`src/rtl/r4.sv`:
```
// R4: 4-bit, 4-word accumulator machine driven by front-panel buttons and a
// free-running 555 clock. Program counter addresses a small RAM; the
// accumulator loads from a source mux (data_in, RAM, Acc+RAM, Acc-RAM).
// Optional feature macro: R4_SUB_EN builds the subtractor for MUX_switch=11;
// without it, MUX_switch=11 selects Acc (load becomes a hold).
module r4 #(
    parameter int ADDR_WIDTH = 2,
    parameter int DATA_WIDTH = 4
) (
    input  logic                  timer555,
    input  logic                  rst_n,
    input  logic                  JMP,
    input  logic                  Z_JMP,
    input  logic                  PZ_JMP,
    output logic                  Z_flag,
    output logic                  PZ_flag,
    input  logic                  Output_button,
    output logic [DATA_WIDTH-1:0] data_out,
    input  logic [1:0]            MUX_switch,
    input  logic                  Acc_button,
    output logic [DATA_WIDTH-1:0] Acc,
    output logic [ADDR_WIDTH-1:0] counter,
    input  logic                  RAM_button,
    input  logic [DATA_WIDTH-1:0] data_in,
    output logic [DATA_WIDTH-1:0] RAM_out
);

    localparam int DEPTH = 1 << ADDR_WIDTH;

    logic [ADDR_WIDTH-1:0] counter_reg;
    logic [ADDR_WIDTH-1:0] counter_next;
    logic [DATA_WIDTH-1:0] acc_reg;
    logic [DATA_WIDTH-1:0] acc_next;
    logic [DATA_WIDTH-1:0] out_reg;
    logic [DATA_WIDTH-1:0] out_next;
    logic [DATA_WIDTH-1:0] mux_val;
    logic [DATA_WIDTH-1:0] ram_rd;
    logic [DEPTH-1:0]      word_we;

    // RAM must clear on reset, so it is a register array rather than block RAM.
    logic [DATA_WIDTH-1:0] ram_reg [0:DEPTH-1];

    // Flags derive from the accumulator as it stands before the next edge.
    assign Z_flag   = (acc_reg == '0);
    assign PZ_flag  = ~acc_reg[DATA_WIDTH-1];

    // Combinational read at the current program counter.
    assign ram_rd   = ram_reg[counter_reg];

    assign RAM_out  = ram_rd;
    assign Acc      = acc_reg;
    assign counter  = counter_reg;
    assign data_out = out_reg;

    // Per-word write enable decoded from the pre-edge address.
    generate
        for (genvar gi = 0; gi < DEPTH; gi++) begin : g_we
            assign word_we[gi] = RAM_button && (counter_reg == ADDR_WIDTH'(gi));
        end
    endgenerate

    // Accumulator source mux; arithmetic wraps at the data width.
    always_comb begin
        mux_val = data_in;
        case (MUX_switch)
            2'b00:   mux_val = data_in;
            2'b01:   mux_val = ram_rd;
            2'b10:   mux_val = acc_reg + ram_rd;
            default: begin
`ifdef R4_SUB_EN
                mux_val = acc_reg - ram_rd;
`else
                mux_val = acc_reg;
`endif
            end
        endcase
    end

    // Next program counter: unconditional jump, then Z, then PZ, else increment.
    always_comb begin
        counter_next = counter_reg + ADDR_WIDTH'(1);
        if (JMP) begin
            counter_next = data_in[ADDR_WIDTH-1:0];
        end else if (Z_JMP && Z_flag) begin
            counter_next = data_in[ADDR_WIDTH-1:0];
        end else if (PZ_JMP && PZ_flag) begin
            counter_next = data_in[ADDR_WIDTH-1:0];
        end
    end

    // Accumulator and output register loads; both see the pre-edge Acc.
    always_comb begin
        acc_next = acc_reg;
        out_next = out_reg;
        if (Acc_button) begin
            acc_next = mux_val;
        end
        if (Output_button) begin
            out_next = acc_reg;
        end
    end

    // Datapath state registers.
    always_ff @(posedge timer555 or negedge rst_n) begin
        if (!rst_n) begin
            counter_reg <= '0;
            acc_reg     <= '0;
            out_reg     <= '0;
        end else begin
            counter_reg <= counter_next;
            acc_reg     <= acc_next;
            out_reg     <= out_next;
        end
    end

    // RAM words: cleared on reset, written from data_in at the old address.
    always_ff @(posedge timer555 or negedge rst_n) begin
        if (!rst_n) begin
            for (int i = 0; i < DEPTH; i++) begin
                ram_reg[i] <= '0;
            end
        end else begin
            for (int i = 0; i < DEPTH; i++) begin
                if (word_we[i]) begin
                    ram_reg[i] <= data_in;
                end
            end
        end
    end

endmodule

```
`config.mk`:
```
export PLATFORM = ihp-sg13g2
export DESIGN_NAME = r4
export DESIGN_NICKNAME = d
export VERILOG_FILES = /design/src/rtl/r4.sv
export SDC_FILE = /design/constraint.sdc
export NUM_CORES = 1
export LEC_CHECK = 0
export ABC_AREA = 0
export BUFFER_PORTS_ARGS = -buffer_cell sg13g2_buf_2
export CELL_PAD_IN_SITES_DETAIL_PLACEMENT = 0
export CELL_PAD_IN_SITES_GLOBAL_PLACEMENT = 2
export CORE_MARGIN = 20
export CORE_UTILIZATION = 34
export CTS_CLUSTER_SIZE = 6
export DETAILED_ROUTE_END_ITERATION = 8
export GPL_TIMING_DRIVEN = 0
export PLACE_DENSITY_LB_ADDON = 0.1
export SLEW_MARGIN = 20
export SYNTH_ARGS = -nofsm -noshare
export SYNTH_HDL_FRONTEND = slang
export SYNTH_SLANG_ARGS = --single-unit
export TNS_END_PERCENT = 1
```
`constraint.sdc`:
```
create_clock -name timer555 -period 1.34 [get_ports timer555]
set_input_delay 0.134 -clock timer555 [delete_from_list [all_inputs] [get_ports timer555]]
set_output_delay 0.134 -clock timer555 [all_outputs]
set_load 0.02 [all_outputs]
```
=== After elaboration in Yosys (flattened, before gate mapping) ===
Index checks and enable logic that the tools add are counted.

* Eq/ne operators: 5
* Reductions and logical operators: 11
* Multipliers: 0
* Shifts and indexed selects: 0
* $lt $le $gt $ge: 1
* Add/subtract/negate cells: 2
* Div/mod/pow operators: 0
* Mux-type cells: 7
* Bitwise logic cells: 2

{| class="wikitable"
|+ Operators with widths
! cell !! number
|-
| one-hot mux 4 bit (3 select lines) || 1
|-
| binary-select mux 4 bit (select 2 bit) || 1
|-
| two-way mux 4 bit || 2
|-
| equality test 2 bit, second input constant || 3
|-
| logical AND 1 bit || 6
|-
| two-way mux 2 bit || 3
|-
| adder 4 bit || 1
|-
| equality test 2 x 1 -> 1 bit, second input constant || 2
|-
| zero test 2 bit || 2
|-
| zero test 4 bit || 1
|-
| >= comparator 3 bit, second input constant || 1
|-
| inverter 2 -> 3 bit || 1
|-
| nonzero test 3 bit || 1
|-
| adder 2 x 1 -> 2 bit, second input constant || 1
|-
| AND reduction 2 bit || 1
|-
| inverter 1 bit || 1
|}

* Logic and storage cells: 35
* Latch bits: 0
* Bits in read-only memories: 0
* RAM bits: 0
* Memories kept: 0
* Bits of input ports: 14
* Flip-flop bits (word level): 26

=== Longest topological paths before layout ===
Gate-level depths: netlist of the first run.

* Depth in word-level cells: 6
* Mapped depth: 7
* Depth with buffers taken out: 6

=== Worst setup path before layout of the first run ===
Ideal clock, no wire load.

* Path type: register to register
* From: register counter_reg[0], in the netlist counter[0]
* To: register acc_reg[2], in the netlist Acc[2]
* Arrival time: 1.404 ns
* Stages on the path, launching flop included: 8
* Library setup time: 0.138 ns
* Slack: -0.202 ns
* Clock period less this slack: 1.542 ns
* Path through: dfrbpq_1 > buf_16 > mux4_1 > a221oi_1 > nor2_1 > a221oi_1 > mux2_1 > a221oi_1

* Cells in the longest elaborated chain, start to end: 6

{| class="wikitable"
|+ Ends and longest elaborated chain
! what !! RTL line !! source
|-
| start: declaration || 30 || <nowiki>logic [ADDR_WIDTH-1:0] counter_reg;</nowiki>
|-
| start signal: assignment || 110 || <nowiki>counter_reg <= counter_next;</nowiki>
|-
| inverter 2 -> 3 bit (not written as such) || 48 || <nowiki>assign ram_rd = ram_reg[counter_reg];</nowiki>
|-
| binary-select mux 4 bit (select 2 bit) || 48 ||
|-
| two-way mux 4 bit (not written as such) (2 in a row) || 48 ||
|-
| via RAM_out[1] || 25 || <nowiki>output logic [DATA_WIDTH-1:0] RAM_out</nowiki>
|-
| adder 4 bit || 68 || <nowiki>2'b10: mux_val = acc_reg + ram_rd;</nowiki>
|-
| one-hot mux 4 bit (3 select lines) || 65 || <nowiki>case (MUX_switch)</nowiki>
|-
| end signal: assignment || 111 || <nowiki>acc_reg <= acc_next;</nowiki>
|-
| end: declaration || 32 || <nowiki>logic [DATA_WIDTH-1:0] acc_reg;</nowiki>
|}

The timed path passes the listed nets, and every way through them passes these cells. The select of a mux whose other input is x is not followed.
A chain may end at the register's enable or synchronous reset.

=== Worst setup path after layout of the first run ===
* From: register counter_reg[0], in the netlist counter[0]
* To: register acc_reg[2], in the netlist Acc[2]

* Cells in the longest elaborated chain, start to end: 6

{| class="wikitable"
|+ Ends and longest elaborated chain
! what !! RTL line
|-
| inverter 2 -> 3 bit (not written as such) * || 48
|-
| binary-select mux 4 bit (select 2 bit) * || 48
|-
| two-way mux 4 bit (not written as such) * (2 in a row) || 48
|-
| adder 4 bit || 68
|-
| one-hot mux 4 bit (3 select lines) * || 65
|}

Mark *: on every way between the ends. The rest lies on a longest branch, timed or not. The select of a mux whose other input is x is not followed.

==> results.py, run 1 <==
metrics = {
    "outcome": {
        "outcome": "finished, violations left",
        "violations": "negative setup slack",
    },
    "place": {
        "io_buffers": 29,
        "gp_congestion": 0.463,
        "hpwlAfterDp_mm": 4.09,
        "place_area_um2": 2890,
    },
    "logic_synthesis": {
        "synth_common_cells": "dfrbpq_1, mux2_1, a21oi_1, inv_1, nor2_1",
        "netlist_area_um2": 2580,
        "ys_seq_elements": 26,
        "yosysTopAreaCell": "dfrbpq_1",
        "synthTopCellsByArea": "dfrbpq_1, mux2_1, mux4_1",
        "syn_nets": 141,
        "yosysMostFrequentCell": "dfrbpq_1",
        "syn_inst": 127,
        "seq_area_frac_synth_pct": 49.4,
        "yosys_warnings": 1,
        "synth_ff_type": "dfrbpq_1",
        "yosysUniqueCellTypes": 26,
        "synth_area_per_cell_um2": 20.3,
        "synth_top_area_share_pct": 49.4,
    },
    "sta": {
        "max_freq_mhz": 691,
        "skew_ps": 7.60,
        "maxSlewViolCount": 0,
        "drv_fanout": 0,
        "max_slew_margin_pct": 83.3,
        "fin_crit_sh_pct": 108,
        "rsz0062_at_grt": "true",
        "min_period_ps": 1450,
        "setup_viol": 2,
        "hold_violations": 0,
        "setup-tns-final_ps": -153,
        "finalWorstSetupSlack_ps": -107,
        "worstMarginPinSlew_ps": 418,
    },
    "grt": {
        "grt_pass1_vias": 1258,
        "antenna_found_initial": 0,
        "grt_pass1_wl_mm": 8.57,
        "gr-total-overflow": 0,
        "grtUsageTotal_pct": 4.94,
        "metal4_usage_pct": 0,
        "globalRoutemetal2Util_pct": 13.2,
        "grt_max_degree": 9,
        "use_metal3_pct": 7.29,
        "busiest_layer": "Metal2",
    },
    "power": {
        "power_leakage_nw": 272,
        "total_power_mw": 3.46,
        "powerDensity_nw_per_um2": 1110,
        "peakVddDrop_v": 0.00733,
    },
    "cells_and_area": {
        "final_area_um2": 3120,
        "drive_above_1_share_pct": 23.8,
        "fill_cells": 454,
        "largest_register_ffs": 16,
        "diodes": 0,
        "fin_util_pct": 43.2,
        "syn_to_final_growth_pct": 21.1,
        "fin_nets": 198,
    },
    "clock_network": {
        "cts_sinks": 26,
        "clock_path_buffers": 2,
        "path_clk_slew_ps": 50,
        "cts_root_buffer": "buf_4",
        "cts_htree_levels": 2,
        "clock_latency_ps": 200,
        "cts_tree": "built",
        "cts_buffers": 5,
    },
    "setup_path": {
        "cp_slowest_stage_delay_ps": 280,
        "arrival_ps": 1510,
        "crit_chain": "buf_8, mux4_1, buf_1, inv_2, o21ai_1, a221oi_1, mux2_1, a221oi_1",
        "crit_family": "multiplexers",
        "critPathKind": "reg -> reg",
        "r2r-start": "counter[0]",
        "critPathRequiredTime_ps": 1400,
        "critPathMaxFanout": 4,
        "cp.buffers_inverters": 3,
        "cp_common_cell": "a221oi_1",
        "cp-start-kind": "flop",
        "startpoint": "counter[0]",
        "cpMaxStageDelayCell": "mux4_1",
        "endpoint_kind": "flop",
    },
    "die": {
        "row_count": 22,
        "tap_cells": 0,
        "io_pins": 30,
        "start_util_pct": 35.7,
        "core_um2": 7220,
        "die_h_um": 127,
        "dieArea_um2": 16100,
        "dieWidth_um": 127,
    },
    "worst_hold_path": {
        "hold_class": "in -> reg",
        "hold_start": "Acc_button",
    },
    "routing": {
        "drt-wirelength-per-cell_um": 29.9,
        "dr.pass1.iters": 4,
        "wl_mm": 5.54,
        "post_drt_via_cell_ratio": 6.41,
        "route.detailed.drc": 0,
        "dr.first_iter.drc_count": 43,
        "via_count": 1186,
        "ant_nets": 0,
    },
    "run": {
        "drv_cap": 0,
    },
}
[layout make-up]
cell class,count,area (um2),share of cell area (%)
Multi-Input combinational cell,88,1190,38.3
Timing Repair Buffer,52,494,15.8
Buffer,2,14.5,0.465
Clock buffer,6,79.8,2.56
Sequential cell,26,1280,40.9
Inverter,9,50.8,1.63
Clock inverter,2,10.9,0.349
[placed cells by master, fill, tap and decap left out, drive strengths merged, types with 4 or more instances in the layout]
cell type  count
a21oi         10
inv           11
o21ai          4
a221oi         5
nor2           6
nor3           4
buf           60
dfrbpq        26
a22oi          4
nor2b          4
mux2          26
[routing by layer]
layer | vias to the layer above | wire length, um
Metal5 | - | 0
Metal4 | 0 | 94
Metal3 | 24 | 2320
Metal2 | 554 | 3120
Metal1 | 608 | -
[repair_timing]
item                       CTS  global route
setup buffers               14             3
setup endpoints to repair    4             3
pin swaps                    6             5
hold buffers                 0             0
hold endpoints to repair     0             0
gates resized for setup     10             4
[cells by family (layout without fill, tap and decap cells)]
logic type | count (synthesis) | count (layout) | synth area share [%]
AOI/OAI and AO/OA | 24 | 24 | 9.92
xor gates and xnor gates | 3 | 3 | 1.69
buffers and inverters | 13 | 71 | 4.79
DFF | 26 | 26 | 49.4
muxes | 29 | 29 | 22.8
and+or+nand+nor | 32 | 32 | 11.3
[per-stage QoR]
stage               worst slack [ps]  std cells  hold slack [ps]
global placement                -231        156              309
CTS                             -121        184              121
global route                    -238        185              141
detailed placement              -481        163              310
floorplan                       -140        127              206
finish                          -107        185              132
[path summary, 6_finish.rpt]
path                          endpoint  slack (ps)  cells past startpoint
min in group asynchronous  data_out[3]         270                      2
min reg2reg                ram_reg[11]         320                      1
max reg2reg                     Acc[2]        -110                      8
max                             Acc[2]        -110                      8
min                             Acc[0]         130                      2
max in group asynchronous       Acc[3]         770                      3
[where the power goes]
group	switching (mW)	internal [mW]	total [mW]
clock network	0.176	0.151	0.327
registers	0.166	1.54	1.71
logic	0.682	0.746	1.43
total	1.02	2.44	3.46
Note: power is estimated with default switching activity, not from simulation.
==> run 2, diff against run 1 <==
Settings changed: SKIP_CTS_REPAIR_TIMING from default to 1, TNS_END_PERCENT 1 to 20.
==> results.py, run 2 (synthesized netlist as in run 1, its figures left out) <==
metrics = {
    "routing": {
        "post_drt_via_cell_ratio": 6.39,
        "dr_wl_metal4_um": 178,
        "wl_mm": 5.29,
        "ant_nets": 0,
        "metal3_length_mm": 2.14,
        "route.detailed.drc": 0,
        "via_count": 1183,
        "dr.first_iter.drc_count": 35,
        "drt-wirelength-per-cell_um": 28.6,
        "wl_metal2_mm": 2.96,
        "dr.pass1.iters": 4,
    },
    "die": {
        "dieArea_um2": 16100,
        "io_pins": 30,
        "row_count": 22,
        "tap_cells": 0,
        "start_util_pct": 35.7,
        "core_um2": 7220,
        "die_h_um": 127,
        "dieWidth_um": 127,
    },
    "clock_network": {
        "cts_buffers": 5,
        "path_clk_slew_ps": 50,
        "cts_tree": "built",
        "cts_root_buffer": "buf_4",
        "clock_latency_ps": 200,
        "cts_sinks": 26,
        "clock_path_buffers": 2,
        "cts_htree_levels": 2,
    },
    "cells_and_area": {
        "syn_to_final_growth_pct": 19.3,
        "fin_util_pct": 42.5,
        "diodes": 0,
        "final_common_cell": "buf_2",
        "layout_common_cells": "buf_2, mux2_1, dfrbpq_1, buf_1, inv_1",
        "regArea_um2": 1280,
        "fin_nets": 198,
        "largest_register_ffs": 16,
        "drive_above_1_share_pct": 21.1,
        "fill_cells": 452,
        "multiInputGateArea_um2": 1180,
    },
    "grt": {
        "gr-total-overflow": 0,
        "grt_pass1_vias": 1194,
        "grt_max_degree": 9,
        "antenna_found_initial": 0,
        "grt_pass1_wl_mm": 8.02,
        "grtUsageTotal_pct": 4.60,
    },
    "sta": {
        "max_slew_margin_pct": 83.3,
        "setup-tns-final_ps": -154,
        "hold_violations": 0,
        "setup_viol": 1,
        "max_freq_mhz": 669,
        "drv_fanout": 0,
        "fin_crit_sh_pct": 111,
        "skew_ps": 5.07,
        "rsz0062_at_grt": "true",
        "finalWorstSetupSlack_ps": -154,
        "worstMarginPinSlew_ps": 418,
        "maxSlewViolCount": 0,
        "min_period_ps": 1490,
    },
    "power": {
        "power_leakage_nw": 275,
        "powerDensity_nw_per_um2": 1110,
        "total_power_mw": 3.41,
        "peakVddDrop_v": 0.00824,
    },
    "worst_hold_path": {
        "hold_start": "Acc_button",
        "hold_path_depth": 2,
        "hold_class": "in -> reg",
        "min_to": "Acc[0]",
    },
    "run": {
        "drv_cap": 0,
    },
    "place": {
        "gp_congestion": 0.463,
        "hpwlAfterDp_mm": 4.09,
        "io_buffers": 29,
    },
    "setup_path": {
        "reg2reg_slack_ps": -150,
        "r2r-start": "counter[0]",
        "critPathRequiredTime_ps": 1390,
        "critPathMaxFanout": 7,
        "endpoint_kind": "flop",
        "arrival_ps": 1550,
        "r2r-end": "Acc[2]",
        "cp-start-kind": "flop",
        "r2r.worst_path.cells": 7,
        "critPathKind": "reg -> reg",
    },
    "outcome": {
        "violations": "negative setup slack",
        "outcome": "finished, violations left",
    },
}
==> run 2: area by class of cell <==
cell class,count,share of cell area [%]
Sequential cell,26,41.6
Multi-Input combinational cell,88,38.4
Timing Repair Buffer,52,15.1
Clock buffer,6,2.60
Inverter,9,1.59
Buffer,2,0.472
Clock inverter,2,0.354
==> run 2: worst max-delay path: stages (launching register included) <==
cell,delay (ps)
dfrbpq_2,210
buf_8,80
mux4_1,270
a221oi_1,170
nor2_1,80
a221oi_1,180
mux2_1,210
a221oi_1,140
==> run 2: layer usage <==
layer	part of all wire (%)	vias to the layer above	track usage (%)
Metal5	0.095	-	0
Metal4	3.4	2	0
Metal3	40	41	6.78
Metal2	56	535	12.3
Metal1	-	605	-
==> run 2: worst max-delay path by stage <==
stage	from	to	slack, ps	cells past startpoint
5_1_grt	counter[0]	Acc[2]	-290	7
6_report	counter[0]	Acc[2]	-150	7
4_1_cts	counter[0]	Acc[2]	-510	8
3_3_place_gp	counter[0]	Acc[2]	-230	7
2_1_floorplan	counter[0]	Acc[2]	-140	7
3_5_place_dp	counter[0]	Acc[2]	-480	8
==> run 2: where the power goes <==
group	switching [mW]	internal, mW
clock	0.171	0.151
combinational	0.663	0.721
sequential	0.163	1.54
total	0.997	2.42
==> run 2: per-stage QoR <==
step	worst slack, ps	hold slack [ps]	cells	cell area (um2)
3_3_place_gp	-231	309	156	2840
5_1_grt	-289	147	185	3070
3_5_place_dp	-481	310	163	2890
4_1_cts	-505	121	171	2980
6_report	-154	142	185	3070
2_1_floorplan	-140	206	127	2580
==> run 3, diff against run 2 <==
Settings changed: CAP_MARGIN from default to 20, CELL_PAD_IN_SITES_DETAIL_PLACEMENT 0 to default, CELL_PAD_IN_SITES_GLOBAL_PLACEMENT 2 to default, CORE_UTILIZATION 34 to 35, PLACE_DENSITY_LB_ADDON 0.1 to default.
==> results.py, run 3 (synthesized netlist as in run 1, its figures left out) <==
metrics = {
    "setup_path": {
        "crit_chain": "buf_16, mux4_1, a221oi_1, buf_2, nor2_2, a221oi_1, mux2_1, a221oi_1",
        "critPathRequiredTime_ps": 1390,
        "cp.depth": 8,
        "cp.buffers_inverters": 2,
        "critPathMaxFanout": 6,
        "arrival_ps": 1530,
        "critPathKind": "reg -> reg",
        "cpMaxStageDelayCell": "mux4_1",
        "r2r.worst_path.cells": 8,
        "cp-start-kind": "flop",
        "crit_family": "multiplexers",
        "cp_slowest_stage_delay_ps": 240,
        "endpoint_kind": "flop",
        "cp_common_cell": "a221oi_1",
    },
    "sta": {
        "holdWs_ps": 132,
        "max_slew_margin_pct": 85.7,
        "rsz0062_at_grt": "true",
        "maxSlewViolCount": 0,
        "worstMarginPinSlew_ps": 360,
        "max_freq_mhz": 678,
        "drv_fanout": 0,
        "hold_violations": 0,
        "min_period_ps": 1470,
        "setup_viol": 2,
        "finalWorstSetupSlack_ps": -134,
        "skew_ps": 6.68,
        "fin_crit_sh_pct": 110,
    },
    "routing": {
        "wl_mm": 5.16,
        "metal3_length_mm": 2.34,
        "drt-wirelength-per-cell_um": 28.1,
        "wl_metal2_mm": 2.67,
        "dr.pass1.iters": 4,
        "route.detailed.drc": 0,
        "via_count": 1171,
        "dr_wl_metal4_um": 148,
        "dr.first_iter.drc_count": 80,
        "post_drt_via_cell_ratio": 6.36,
        "ant_nets": 0,
    },
    "clock_network": {
        "cts_sinks": 26,
        "cts_tree": "built",
        "clock_latency_ps": 200,
        "path_clk_slew_ps": 50,
        "cts_htree_levels": 2,
        "cts_root_buffer": "buf_4",
        "clock_path_buffers": 2,
        "cts_buffers": 5,
    },
    "cells_and_area": {
        "drive_above_1_share_pct": 22.3,
        "layout_common_cells": "buf_2, mux2_1, dfrbpq_1",
        "final_common_cell": "buf_2",
        "fin_nets": 197,
        "fill_cells": 410,
        "diodes": 0,
        "syn_to_final_growth_pct": 20.1,
        "largest_register_ffs": 16,
    },
    "power": {
        "peakVddDrop_v": 0.00841,
        "power_leakage_nw": 246,
        "total_power_mw": 3.43,
        "powerDensity_nw_per_um2": 1110,
    },
    "worst_hold_path": {
        "hold_path_depth": 2,
        "hold_class": "in -> reg",
    },
    "grt": {
        "grt_pass1_vias": 1138,
        "gr-total-overflow": 0,
        "grtUsageTotal_pct": 4.42,
        "antenna_found_initial": 0,
        "grt_max_degree": 9,
        "grt_pass1_wl_mm": 7.76,
    },
    "die": {
        "row_count": 21,
        "tap_cells": 0,
        "dieWidth_um": 126,
        "dieArea_um2": 15800,
        "io_pins": 30,
        "start_util_pct": 38.0,
        "die_h_um": 126,
        "core_um2": 6780,
    },
    "place": {
        "hpwlAfterDp_mm": 4.04,
        "gp_congestion": 0.536,
        "io_buffers": 29,
    },
    "outcome": {
        "violations": "negative setup slack",
        "outcome": "finished, violations left",
    },
    "run": {
        "drv_cap": 0,
    },
}
==> run 3: cell types whose count changed in the layout (fill, tap and decap cells not counted) <==
cell    before  now
buf_1       24   22
buf_16       0    1
buf_2       29   30
buf_8        2    1
nor2_1       6    5
nor2_2       0    1
==> run 3: area by class of cell <==
cell class                 count  area [um2]  share of cell area [%]
timing repair buffer          51         479                    15.5
clock inverter                 2        10.9                   0.352
inverter                       9        49.0                    1.58
multi-input combinational     88        1180                    38.2
clock buffer                   6        79.8                    2.58
sequential                    26        1280                    41.3
buffer                         2        14.5                   0.469
==> run 3: metrics by stage <==
stage | utilization (%) | setup WS [ps] | area (um2) | std cells | TNS [ps]
floorplan | - | -140 | 2580 | 127 | -140
global placement | 41.9 | -218 | 2840 | 156 | -218
detailed placement | 42.6 | -529 | 2890 | 163 | -1090
CTS | 44.0 | -550 | 2980 | 171 | -1220
global route | 45.6 | -226 | 3090 | 184 | -330
finish | 45.6 | -134 | 3090 | 184 | -136
==> run 3: path summary, 6_finish.rpt <==
path | start | end | slack [ps]
max | counter[0] | Acc[2] | -130
min | Acc_button | Acc[0] | 130
max reg2reg | counter[0] | Acc[2] | -130
min reg2reg | ram_reg[11] | ram_reg[11] | 320
max in group asynchronous | rst_n | Acc[1] | 790
min in group asynchronous | rst_n | data_out[1] | 260
==> run 3: worst reg2reg max path: stages, from the launching register on <==
cell and delay (ps):
dfrbpq_2 220, buf_16 90, mux4_1 240, a221oi_1 110, buf_2 130, nor2_2 30, a221oi_1 170, mux2_1 200
a221oi_1 130
==> run 3: metal layers <==
| metal | vias up | GRT usage, % | share of wire [%] |
|---|---|---|---|
| Metal1 | 602 | - | - |
| Metal2 | 536 | 10.8 | 52 |
| Metal3 | 33 | 7.30 | 45 |
| Metal4 | 0 | 0 | 2.9 |
| Metal5 | - | 0 | 0 |
==> run 3: power breakdown <==
group / switching, mW / internal [mW] / total, mW
Sequential: 0.163 / 1.54 / 1.71
Combinational: 0.666 / 0.730 / 1.40
Clock: 0.175 / 0.151 / 0.326
